===== config.mk =====
export PLATFORM = asap7
export DESIGN_NAME = ram_loader
export DESIGN_NICKNAME = d
export VERILOG_FILES = /design/src/rtl/ram_loader.sv
export SDC_FILE = /design/constraint.sdc
export NUM_CORES = 1
export LEC_CHECK = 0
export BUFFER_PORTS_ARGS = -buffer_cell BUFx2_ASAP7_75t_R
export CELL_PAD_IN_SITES_DETAIL_PLACEMENT = 0
export CELL_PAD_IN_SITES_GLOBAL_PLACEMENT = 2
export CORE_ASPECT_RATIO = 0.75
export CORE_MARGIN = 2.5
export CORE_UTILIZATION = 36
export CORNER = WC
export DETAILED_ROUTE_END_ITERATION = 10
export PLACE_DENSITY_LB_ADDON = 0.2
export SETUP_SLACK_MARGIN = 2.0
export SYNTH_ARGS = -nofsm -noshare
export SYNTH_HDL_FRONTEND = slang
export SYNTH_SLANG_ARGS = --single-unit

===== constraint.sdc =====
# times in ps, capacitances in fF
create_clock -name CLK -period 639 [get_ports CLK]
set_input_delay 63.9 -clock CLK [delete_from_list [all_inputs] [get_ports CLK]]
set_output_delay 63.9 -clock CLK [all_outputs]
set_load 1 [all_outputs]

===== src/rtl/ram_loader.sv =====
`default_nettype none
// ============================================================================
//  Module      : ram_loader
//  Description : Streams program words from a valid/ready source into the
//                SAP-1 16x8 program RAM. The words are written one after
//                another, starting at address 0. The CPU is held off through
//                busy while a session runs.
//  Revision    : 1.0  initial release
// ============================================================================
module ram_loader #(
    parameter int WordSize    = 8,
    parameter int AddressSize = 4
) (
    input  logic                   CLK,
    input  logic                   CLR,
    input  logic                   start,
    input  logic [WordSize-1:0]    in_data,
    input  logic                   in_valid,
    input  logic                   in_last,
    output logic                   in_ready,
    output logic [AddressSize-1:0] RAM_address,
    output logic [WordSize-1:0]    RAM_data,
    output logic                   WE_bar,
    output logic                   busy,
    output logic                   done,
    output logic [AddressSize:0]   word_count
);

    typedef enum logic [1:0] {
        S_IDLE  = 2'd0,
        S_LOAD  = 2'd1,
        S_WRITE = 2'd2,
        S_DONE  = 2'd3
    } state_t;

    localparam logic [AddressSize-1:0] c_addr_max  = '1;
    localparam logic [AddressSize-1:0] c_addr_zero = '0;
    localparam logic [AddressSize-1:0] c_addr_one  = {{(AddressSize-1){1'b0}}, 1'b1};
    localparam logic [AddressSize:0]   c_count_one = {{AddressSize{1'b0}}, 1'b1};

    state_t                 r_state, w_state_next;
    logic [AddressSize-1:0] r_addr,  w_addr_next;
    logic [WordSize-1:0]    r_data,  w_data_next;
    logic                   r_last,  w_last_next;
    logic [AddressSize:0]   r_count, w_count_next;

    // State and datapath registers. The asynchronous clear forces the FSM to
    // IDLE, so WE_bar (decoded from state) rises at once and cuts any write.
    always_ff @(posedge CLK or posedge CLR) begin
        if (CLR) begin
            r_state <= S_IDLE;
            r_addr  <= '0;
            r_data  <= '0;
            r_last  <= 1'b0;
            r_count <= '0;
        end else begin
            r_state <= w_state_next;
            r_addr  <= w_addr_next;
            r_data  <= w_data_next;
            r_last  <= w_last_next;
            r_count <= w_count_next;
        end
    end

    // Next-state and datapath update. Writing stops at the top address so a
    // session never wraps back onto address 0.
    always_comb begin
        w_state_next = r_state;
        w_addr_next  = r_addr;
        w_data_next  = r_data;
        w_last_next  = r_last;
        w_count_next = r_count;
        case (r_state)
            S_IDLE: begin
                if (start) begin
                    w_state_next = S_LOAD;
                    w_addr_next  = c_addr_zero;
                    w_count_next = '0;
                end
            end
            S_LOAD: begin
                // in_ready is high throughout LOAD, so in_valid alone marks a transfer
                if (in_valid) begin
                    w_data_next  = in_data;
                    w_last_next  = in_last;
                    w_state_next = S_WRITE;
                end
            end
            S_WRITE: begin
                w_count_next = r_count + c_count_one;
                if (r_last || (r_addr == c_addr_max)) begin
                    w_state_next = S_DONE;
                end else begin
                    w_addr_next  = r_addr + c_addr_one;
                    w_state_next = S_LOAD;
                end
            end
            S_DONE: begin
                w_addr_next  = c_addr_zero;
                w_state_next = S_IDLE;
            end
            default: begin
                w_state_next = S_IDLE;
            end
        endcase
    end

    // Outputs decoded purely from registered state: no input-to-output path.
    always_comb begin
        in_ready    = (r_state == S_LOAD);
        WE_bar      = (r_state != S_WRITE);
        busy        = (r_state != S_IDLE);
        done        = (r_state == S_DONE);
        RAM_address = r_addr;
        RAM_data    = r_data;
        word_count  = r_count;
    end

endmodule
`default_nettype wire


## Word level (Yosys, flattened, before mapping)

Cells that the tools add are included.

- Register bits: 20
- Latch bits: 0
- Bits in writable memories: 0
- Bits in read-only memories: 0
- Input bits: 13
- Logic and storage cells: 33
- Memories: 0

- Add/sub/neg operators: 2
- $mul: 0
- Div/mod/pow operators: 0
- Magnitude comparators: 0
- Equal/unequal tests: 8
- Shift operators: 0
- Multiplexer cells: 9
- Bitwise gates (word level): 0
- Reductions and logical operators: 9

Operators by type and width:

| cell | number |
|---|---|
| 4-bit case mux with 3 select lines | 1 |
| 5-bit case mux with 2 select lines | 1 |
| 4-bit two-way mux | 2 |
| 2-bit inequality test (second input constant) | 4 |
| 2-bit case mux with 4 select lines | 1 |
| 2-bit two-way mux | 3 |
| 2-bit AND reduction | 3 |
| 5-bit by 1-bit adder with 5-bit output (second input constant) | 1 |
| 5-bit two-way mux | 1 |
| 4-bit by 1-bit adder with 4-bit output (second input constant) | 1 |
| 2-bit equality test (second input constant) | 2 |
| 4-bit equality test (second input constant) | 1 |
| 2-bit nonzero test | 2 |
| 3-bit AND reduction | 1 |
| 3-bit nonzero test | 1 |
| 2-bit by 1-bit equality test with 1-bit output (second input constant) | 1 |
| 2-bit logical NOT | 1 |
| 1-bit logical OR | 1 |

## Logic depth before layout (Yosys ltp)

Gate-level depths: netlist (run 1).

- Word-level depth: 4
- Depth in mapped cells: 7
- Gate-level depth less buffers: 5

## Least setup slack after synthesis (run 1)

No wires, ideal clock.

- Path type: register to register
- From: register r_state[1]
- To: register r_count[4] (netlist: word_count[4])
- Library setup time: 38.2 ps
- Data arrival time: 296.3 ps
- Data required time: 600.8 ps
- Slack: 304.6 ps
- Cell stages (with the launch flop): 7
- Period minus slack after synthesis: 334.4 ps
- Cell sequence: DFFASRHQNx1 -> BUFx12f -> INVx8 -> AND2x4 -> INVx5 -> OR5x1 -> AOI22x1

- Word-level cells in the longest chain between the ends: 3

RTL lines:

| element | line | RTL |
|---|---|---|
| from (decl) | 41 | `state_t r_state, w_state_next;` |
| from (signal assigned) | 57 | `r_state <= w_state_next;` |
| 2-bit equality test / 2-bit logical NOT (equally long branches) | 73 | `case (r_state)` |
| 2-bit nonzero test (no source line) / 2-bit inequality test (equally long branches) | - |  |
| 2-bit AND reduction (no source line) | - |  |
| to (signal assigned) | 61 | `r_count <= w_count_next;` |
| to (decl) | 45 | `logic [AddressSize:0] r_count, w_count_next;` |

Several ways; a longest one is shown, not always the timed one.
A chain may end at the register's enable or synchronous reset.

## Final worst setup path (run 1)

- From: register r_state[1]
- To: output port WE_bar

- Word-level cells in the longest chain between the ends: 1

RTL lines:

| element | line | RTL |
|---|---|---|
| 2-bit inequality test | 111 | `WE_bar = (r_state != S_WRITE);` |
| to (decl) | 23 | `output logic WE_bar,` |

Every way passes these cells.

==> run metrics, run 1 <==
status=complete, no violations; Max IR drop VDD=1.69 mV; residual DRC count=0; PostCTS Resize Cnt=0; skew final=9.47 ps; fillers=249; Yosys top cell by area=DFFASRHQNx1; Avg Synthesized Cell Area=0.142 um2; Die Ht=10.8 um; via count=1096; crit share post-route=64.4%; largest net degree at the start of global routing=21; Hold Path End=RAM_data[2]$_DFFE_PP0P_; Hold-fix buffers, CTS=0; Area Overhead vs Synth=22.9%; gr usage total=2.95%; vias in the first global route=1020; Synth warnings=1; Clock Path Buffers=2; Tmin final=411 ps; IO Count=34; RSZ-0062 raised after global routing=false; Tot Pwr=0.000135 W; reg2reg setup slack=232 ps; min-delay src=in_data[2]; Setup Crit Path Kind=reg2out; crit path launch type=flip-flop; Worst R2R Path Depth=4; multi-input combinational cell area=6.12 um2; worst skew pair latency=72 ps; IO Port Bufs=33; cell depth of the worst min-delay path=2; RR Endpoint=RAM_data[5]$_DFFE_PP0P_; path category of the worst min-delay check=in2reg; Max Slew Vio Count=0; setup tns final=0 ps; final hold slack=13.6 ps; Post-layout nets=174; postcts setup bufs=0; CTS tree=done; number of cell rows=20; Cells after Synth=112; die width=12.7 um; Non-Filler Instances=200; top cells by count, synth=DFFASRHQNx1 (20), INVx1 (20), OA21x2 (17), NAND2x1 (12), NOR2x1 (6); Final Hold Fails=0; Clock Tree Root=BUFx2; total grt overflow=0; Fmax=2430 MHz; Netlist Area Pre-Place=15.9 um2; Static Leak=187 nW; H-tree levels=1; first-pass GRT wire length=501 um; layout cell share with drive strength beyond 1=36.9%; placed cell count=196; Area contributors post-synth=DFFASRHQNx1 (48%), OA21x2 (11%), NAND2x1 (6.6%); register bit total from synthesis=20; CORE AREA=41.1 um2; clock sink count=20; DR vias/cell=5.48; Critical path origin=r_state[1]$_DFFE_PP0P_; crit-path max FO=8; CP endpoint kind=primary output; Rel. slew slack=19.5%; RD Place Congestion=0.525; Async SR Flop Fraction=100%; FF+latch area=7.58 um2; CP arrival=348 ps; DR pass1 iterations=2; ANT nets after route=0; final wirelength=330 um; Power Density=6900 nW/um2; Synth top area share=47.6%; final setup fails=0; worst flop-to-flop path startpoint=r_state[1]$_DFFE_PP0P_; CP required=575 ps; Max-cap violations=0; routed length per instance=1.65 um; Post-DP HPWL=271 um; ANT cells=0; initial DRC count=48; starting density of the core=38.7%; Clock transition at path regs=60 ps; Synth Flop Type=DFFASRHQNx1; CTS buffer count=3; full die area=136 um2; Seq/Total Area, Yosys=47.6%; Layout Utilization=47.6%; Slew @ Worst Pin=258 ps; Yosys cell types=25
## through the flow
step | area (um2) | setup WS (ps)
2_1_floorplan | 16.8 | 305
3_3_place_gp | 19.3 | 237
3_5_place_dp | 19.3 | 230
4_1_cts | 19.6 | 222
5_1_grt | 19.6 | 212
6_report | 19.6 | 228
## power breakdown
part,internal [W],leakage [nW],switching (W),total [W]
clock,0.00000434,3.89,0.00000938,0.0000137
sequential,0.0000420,45.8,0.0000153,0.0000574
combinational,0.0000345,137,0.0000293,0.0000639
total,0.0000809,187,0.0000540,0.000135
## state kept, by name, summed over array words and instances, names as in the netlist
| name | cells |
|---|---|
| RAM_data | 8 |
| RAM_address | 4 |
| r_last | 1 |
| word_count | 5 |
| r_state | 2 |
## critical path, stage by stage (launching register included)
cell and delay, ps:
DFFASRHQNx1 157, INVx8 27, AND2x4 43, INVx5 20, BUFx2 31
## area by class of cell
type / count / share of cell area (%)
Timing Repair Buffer: 33 / 12.3
Tie cell: 20 / 4.47
Multi-Input combinational cell: 61 / 31.3
Clock buffer: 3 / 1.12
Sequential cell: 20 / 38.7
Inverter: 22 / 5.74
Clock inverter: 1 / 0.373
Tap cell: 40 / 5.96
## placed cells by master, fill, tap and decap left out, types with 2 or more instances in the layout
| master | Yosys | final |
|---|---|---|
| NAND2x1 | 12 | 12 |
| AND3x1 | 2 | 2 |
| DFFASRHQNx1 | 20 | 20 |
| TIEHIx1 | 1 | 20 |
| OR3x1 | 3 | 3 |
| OAI22x1 | 2 | 2 |
| OR4x1 | 3 | 3 |
| AND2x2 | 2 | 2 |
| AO21x1 | 5 | 5 |
| NOR2x1 | 6 | 6 |
| BUFx2 | 4 | 36 |
| OA21x2 | 17 | 17 |
| AOI22x1 | 3 | 3 |
| INVx1 | 20 | 20 |
## layer usage
layer	up-vias	wire length, um	track usage [%]
M5	0	23	1.35
M4	23	45	2.76
M6	0	0	0
M2	579	119	5.51
M1	432	-	-
M7	-	0	0
M3	62	141	5.05
## logic make-up (layout without fill, tap and decap cells)
logic type,count (synthesis),count (layout),synth area share (%)
compound gates,30,30,20.5
buf+inv,30,59,13.6
flops,20,20,47.6
other cells,1,20,0.275
simple gates,31,31,17.9
## worst max path at each step
stage	to	slack, ps	depth (start not counted)
finish	WE_bar	228	4
global route	WE_bar	212	4
CTS	WE_bar	222	4
detailed placement	RAM_data[5]$_DFFE_PP0P_	230	4
global placement	RAM_data[7]$_DFFE_PP0P_	237	4
floorplan	word_count[4]$_DFFE_PP0P_	305	6
No activity file was read; power rests on OpenSTA's default activity.
==> run 2, diff against run 1 <==
--- a/config.mk
+++ b/config.mk
@@ -5,12 +5,13 @@
 export SDC_FILE = /design/constraint.sdc
 export NUM_CORES = 1
 export LEC_CHECK = 0
+export ABC_AREA = 1
 export BUFFER_PORTS_ARGS = -buffer_cell BUFx2_ASAP7_75t_R
 export CELL_PAD_IN_SITES_DETAIL_PLACEMENT = 0
 export CELL_PAD_IN_SITES_GLOBAL_PLACEMENT = 2
 export CORE_ASPECT_RATIO = 0.75
 export CORE_MARGIN = 2.5
-export CORE_UTILIZATION = 36
+export CORE_UTILIZATION = 34
 export CORNER = WC
 export DETAILED_ROUTE_END_ITERATION = 10
 export PLACE_DENSITY_LB_ADDON = 0.2
==> constraint.sdc (replaced) <==
# times in ps, capacitances in fF
create_clock -name CLK -period 430 [get_ports CLK]
set_input_delay 43 -clock CLK [delete_from_list [all_inputs] [get_ports CLK]]
set_output_delay 43 -clock CLK [all_outputs]
set_load 1 [all_outputs]
==> run 2 against run 1 <==
Largest cell class unchanged. Critical endpoint is now in_ready. Worst setup slack worse by 200 ps. Critical path type unchanged. Global-route usage rose by 0.063 points. Via count increased by 7.4%. Routed wire length grew 7.0%. Non-clock buffer count increased by 2.
==> run metrics, run 2 <==
Async SR Flop Fraction=100% (unchanged); Synth Flop Type=DFFASRHQNx1; Post-layout nets=188 (+8.0%); cell depth of the worst min-delay path=3 (+1); Post-DP HPWL=290 um (+7.1%); initial DRC count=14 (-71%); final setup fails=0 (unchanged); Clock Tree Root=BUFx2; Layout Utilization=46.1% (-1.5 points); ANT cells=0 (unchanged); Sw Pwr=0.000104 W (+93%); residual DRC count=0 (unchanged); Internal Power=0.000128 W (+58%); top-count cell post-synth=DFFASRHQNx1; M4 WL=39 um (-13%); Slew @ Worst Pin=140 ps (-117 ps); reg2reg setup slack=65 ps (-167 ps); Area contributors post-synth=DFFASRHQNx1 (46%), AO21x1 (6.9%), NOR2x1 (6.4%); skew final=5.15 ps (-4.32 ps); Yosys top cell by area=DFFASRHQNx1; full die area=144 um2 (+5.3%); IO Port Bufs=33 (unchanged); Hold Path End=RAM_data[4]$_DFFE_PP0P_; crit path launch type=flip-flop; H-tree levels=1 (unchanged); Area Overhead vs Synth=27.0%; PostCTS Resize Cnt=0 (unchanged); register bit total from synthesis=20 (unchanged); DR vias/cell=5.47 (-0.10%); Tmin final=399 ps; Max Slew Vio Count=0 (unchanged); Clk pwr share=7.9% (-2.3 points); Cells after Synth=120 (+7.1%); number of cell rows=21 (+5.0%); Power Density=11100 nW/um2 (+61%); most frequent cells in the layout=BUFx2 (38), DFFASRHQNx1 (20), TIEHIx1 (20); M3 wire len=164 um (+16%); Worst R2R Path Depth=5 (+1); CP endpoint kind=primary output; RR Endpoint=RAM_address[3]$_DFFE_PP0P_; ANT nets after route=0 (unchanged); switching share of power=44.8% (+4.9 points); Netlist Area Pre-Place=16.4 um2 (+3.3%); Tot Pwr=0.000232 W (+72%); largest net degree at the start of global routing=21 (unchanged); Clock Path Buffers=2 (unchanged); routed length per instance=1.64 um (-0.49%); Max IR drop VDD=2.87 mV (+70%); min-delay src=in_data[4]; max reg flops=8 (unchanged); Comb power frac=57.0% (+9.7 points); status=complete, no violations; Setup Crit Path Kind=reg2out; worst flop-to-flop path startpoint=r_state[0]$_DFFE_PP0P_; Seq/Total Area, Yosys=46.1% (-1.5 points); die width=13.0 um (+2.8%); worst skew pair latency=67 ps (-5 ps); Max-cap violations=0 (unchanged); layout cell share with drive strength beyond 1=34.1% (-2.8 points); Final Hold Fails=0 (unchanged); final wirelength=353 um (+7.0%); CORE AREA=45.3 um2 (+10%); setup tns final=0 ps (unchanged); Fmax=2510 MHz; RD Place Congestion=0.516 (-1.8%); crit share post-route=92.8%; Rel. slew slack=56.1% (+37 points); CP required=387 ps (-188 ps); CP arrival=356 ps (+8 ps); total grt overflow=0 (unchanged); starting density of the core=36.3% (-2.4 points); top cells by count, synth=DFFASRHQNx1 (20), INVx1 (18), AO21x1 (13), NOR2x1 (12), AND3x1 (10); Hold-fix buffers, CTS=0 (unchanged); RSZ-0062 raised after global routing=false; first-pass GRT wire length=544 um (+8.6%); Synth top area share=46.1% (-1.5 points); Yosys cell types=22 (-12%); CTS buffer count=3 (unchanged); path category of the worst min-delay check=in2reg; Clock transition at path regs=51 ps (-10 ps); Static Leak=191 nW (+2.3%); Avg Synthesized Cell Area=0.137 um2 (-3.6%); most common cell after layout, fill and taps aside=BUFx2; via count=1177 (+7.4%); postcts setup bufs=0 (unchanged); CTS tree=done; vias in the first global route=1081 (+6.0%); clock sink count=20 (unchanged); Seq pwr share=35.2% (-7.3 points); DR pass1 iterations=2 (unchanged); WL M2=126 um (+5.9%); gr usage total=3.01% (+0.063 points); Synth warnings=1 (unchanged); IO Count=34 (unchanged); crit-path max FO=11 (+3); Die Ht=11.0 um (+2.5%)
## run 2: cell count changes after synthesis, moves of 5 or more
cell	delta
AO21x1	+8
NOR2x2	+6
AND3x1	+8
OA21x2	-14
NAND2x1	-5
INVx2	+5
NOR2x1	+6
AOI21x1	+7
## run 2: cell families after synthesis
kind of cell / Yosys count / synth area share (%)
compound gates: 29 / 18.2
buf+inv: 29 / 10.2
flops: 20 / 46.1
other cells: 1 / 0.266
simple gates: 41 / 25.3
## run 2: metrics by stage
stage	worst slack (ps)	cell area [um2]	std cells	hold WS, ps
2_1_floorplan	101	17.3	139	70.1
3_3_place_gp	72.9	20.7	212	82.8
3_5_place_dp	68.8	20.7	212	83.2
4_1_cts	27.6	20.9	215	12.5
5_1_grt	15.3	20.9	215	8.01
6_report	31.1	20.9	215	14.3
## run 2: critical path, stage by stage (launching register included)
cell and delay [ps]:
DFFASRHQNx1 134, INVx4 31, NOR2x1 23, BUFx2 57, BUFx2 42
## run 2: per-layer routing
| metal | global-route usage, % | share of wire (%) | vias to the layer above |
|---|---|---|---|
| M7 | 0 | 0 | - |
| M6 | 0 | 0 | 0 |
| M5 | 1.33 | 6.5 | 0 |
| M4 | 2.29 | 11 | 24 |
| M3 | 5.52 | 46 | 65 |
| M2 | 5.75 | 36 | 629 |
| M1 | - | - | 459 |
## run 2: worst max-delay path by stage
| stage | endpoint | start | slack, ps |
|---|---|---|---|
| floorplan | RAM_address[0]$_DFFE_PP0P_ | r_state[1]$_DFFE_PP0P_ | 101 |
| global placement | RAM_address[2]$_DFFE_PP0P_ | r_state[0]$_DFFE_PP0P_ | 73 |
| detailed placement | RAM_address[2]$_DFFE_PP0P_ | r_state[0]$_DFFE_PP0P_ | 69 |
| CTS | in_ready | r_state[1]$_DFFE_PP0P_ | 28 |
| global route | in_ready | r_state[1]$_DFFE_PP0P_ | 15 |
| finish | in_ready | r_state[1]$_DFFE_PP0P_ | 31 |
## run 2: power by group through the flow
stage	registers, W	clock network [W]	logic, W
floorplan	0.0000790	0	0.000109
global route	0.0000830	0.0000200	0.000141
detailed placement	0.0000832	0	0.000135
finish	0.0000816	0.0000183	0.000132
global placement	0.0000828	0	0.000135
CTS	0.0000818	0.0000188	0.000135
## run 2: layout make-up
class | instances | area, um2
clock buffers | 3 | 0.219
inverters | 25 | 1.28
tie cells | 20 | 0.875
repair buffers | 35 | 2.55
fillers | 259 | 24.4
well taps | 42 | 1.22
flip-flops and latches | 20 | 7.58
multi-input cells | 70 | 7.14
==> run 3, diff against run 2 <==
--- a/config.mk
+++ b/config.mk
@@ -11,7 +11,7 @@
 export CELL_PAD_IN_SITES_GLOBAL_PLACEMENT = 2
 export CORE_ASPECT_RATIO = 0.75
 export CORE_MARGIN = 2.5
-export CORE_UTILIZATION = 34
+export CORE_UTILIZATION = 36
 export CORNER = WC
 export DETAILED_ROUTE_END_ITERATION = 10
 export PLACE_DENSITY_LB_ADDON = 0.2
==> constraint.sdc (replaced) <==
# times in ps, capacitances in fF
create_clock -name CLK -period 520 [get_ports CLK]
set_input_delay 52 -clock CLK [delete_from_list [all_inputs] [get_ports CLK]]
set_output_delay 52 -clock CLK [all_outputs]
set_load 1 [all_outputs]
==> run 3 against run 2 <==
Clock skew is 2.5 ps higher. Worst setup slack better by 77 ps. Highest routed layer unchanged. Routed wire length is 3.1% higher. Final area is 0.14% lower. Die area is 3.3% lower. Clock power is 12% higher. Combinational power is 17% lower. Via count is 0.42% higher. Global-route usage is 0.19 points higher.
==> run metrics, run 3 (synthesis gave the netlist of run 2 again) <==
CP endpoint kind=primary output; number of cell rows=20 (-4.8%); CP required=468 ps (+81 ps); final setup fails=0 (unchanged); Internal Power=0.000110 W (-14%); Die Ht=10.9 um (-1.5%); Fmax=2430 MHz; residual DRC count=0 (unchanged); Seq pwr share=34.2% (-1.0 points); first-pass GRT wire length=575 um (+5.7%); worst skew pair latency=70 ps (+2 ps); placed cell count=208 (-1.9%); M4 WL=37 um (-5.1%); layout cell share with drive strength beyond 1=33.7% (-0.38 points); CP cell instances=NOR2x1, BUFx2; switching share of power=44.2% (-0.61 points); Setup Crit Path Kind=reg2out; worst flop-to-flop path startpoint=r_state[0]$_DFFE_PP0P_; Area Overhead vs Synth=26.8%; full die area=139 um2 (-3.3%); Clock transition at path regs=55 ps (+5 ps); postcts setup bufs=0 (unchanged); Max Slew Vio Count=0 (unchanged); CTS tree=done; IO Count=34 (unchanged); max reg flops=8 (unchanged); Post-layout nets=186 (-1.1%); routed length per instance=1.72 um (+4.6%); starting density of the core=39.4% (+3.1 points); WL M2=139 um (+10%); ANT cells=0 (unchanged); Slew @ Worst Pin=264 ps (+123 ps); gr usage total=3.20% (+0.19 points); clock sink count=20 (unchanged); vias in the first global route=1154 (+6.8%); Tot Pwr=0.000197 W (-15%); Comb power frac=55.4% (-1.6 points); die width=12.8 um (-1.7%); H-tree levels=1 (unchanged); CTS buffer count=3 (unchanged); min-delay src=in_data[7]; CP arrival=360 ps (+4 ps); crit share post-route=79.3%; M3 wire len=168 um (+2.4%); initial DRC count=61 (+47); Max IR drop VDD=2.40 mV (-16%); Non-Filler Instances=212 (-1.4%); final wirelength=364 um (+3.1%); setup tns final=0 ps (unchanged); ANT nets after route=0 (unchanged); DR vias/cell=5.58 (+1.8%); CORE AREA=41.7 um2 (-8.0%); Sw Pwr=0.0000873 W (-16%); crit-path max FO=12 (+1); Power Density=9470 nW/um2 (-15%); Tmin final=412 ps; total grt overflow=0 (unchanged); Clock Tree Root=BUFx2; path category of the worst min-delay check=in2reg; IO Port Bufs=33 (unchanged); Static Leak=192 nW (+0.65%); Rel. slew slack=17.5% (-39 points); Clock Path Buffers=2 (unchanged); Post-DP HPWL=300 um (+3.2%); Worst path max stage delay=143 ps (+9 ps); DR pass1 iterations=3 (+1); Final Hold Fails=0 (unchanged); most frequent cells in the layout=BUFx2 (36), DFFASRHQNx1 (20), TIEHIx1 (20); Clk pwr share=10.4% (+2.5 points); Hold-fix buffers, CTS=0 (unchanged); most common cell after layout, fill and taps aside=BUFx2; Max-cap violations=0 (unchanged); PostCTS Resize Cnt=0 (unchanged); skew final=7.68 ps (+2.52 ps); largest net degree at the start of global routing=21 (unchanged); Slowest cell on crit path=DFFASRHQNx1; RD Place Congestion=0.508 (-1.5%); crit path launch type=flip-flop; via count=1182 (+0.42%); status=complete, no violations; Critical path origin=r_state[0]$_DFFE_PP0P_; RSZ-0062 raised after global routing=false; Layout Utilization=50.0% (+3.9 points)
==> run 3: cell count changes in the layout (fill, tap and decap cells not counted) <==
cell   before  now
BUFx2      38   36
BUFx8       0    1
==> run 3: path summary, 6_finish.rpt <==
check / endpoint / slack, ps / cells past startpoint
worst max-delay path: in_ready / 108 / 2
worst min-delay path: RAM_data[7]$_DFFE_PP0P_ / 20 / 3
worst max register to register: RAM_data[0]$_DFFE_PP0P_ / 130 / 4
worst min register to register: word_count[2]$_DFFE_PP0P_ / 82 / 1
max in group asynchronous: RAM_address[0]$_DFFE_PP0P_ / 423 / 2
min in group asynchronous: RAM_address[1]$_DFFE_PP0P_ / 43 / 2
==> run 3: power groups by stage <==
stage	Clock, W	Sequential [W]	Combinational, W
after floorplan	0	0.0000653	0.0000902
after global placement	0	0.0000683	0.000110
after detailed placement	0	0.0000687	0.000111
after CTS	0.0000210	0.0000677	0.000112
after global routing	0.0000217	0.0000687	0.000117
final	0.0000205	0.0000676	0.000109
==> run 3: critical path, delay by kind of cell (launching register included) <==
family                 cells  cell delay [ps]
buffers and inverters      1               56
AND/OR/NAND/NOR            1               89
flip-flops                 1              143
==> run 3: metal layers <==
| layer | global-route usage [%] | up-vias | share of wire, % |
|---|---|---|---|
| M1 | - | 456 | - |
| M2 | 6.55 | 644 | 38 |
| M3 | 6.01 | 61 | 46 |
| M4 | 1.99 | 21 | 10 |
| M5 | 1.15 | 0 | 4.9 |
| M6 | 0 | 0 | 0 |
| M7 | 0 | - | 0 |
==> run 3: layout make-up <==
| class | instances | area (um2) |
|---|---|---|
| clock buffers | 4 | 0.394 |
| fillers | 245 | 20.8 |
| inverters | 25 | 1.28 |
| multi-input cells | 70 | 7.14 |
| flip-flops and latches | 20 | 7.58 |
| well taps | 40 | 1.17 |
| tie cells | 20 | 0.875 |
| repair buffers | 33 | 2.41 |
==> run 3: metrics by stage <==
step / instance area, um2 / worst slack, ps / hold WS (ps)
3_3_place_gp: 20.5 / 152 / 82.2
3_5_place_dp: 20.5 / 141 / 83.8
5_1_grt: 20.8 / 94.4 / 16.7
2_1_floorplan: 17.3 / 191 / 78.8
6_report: 20.8 / 108 / 19.7
4_1_cts: 20.8 / 106 / 18.8
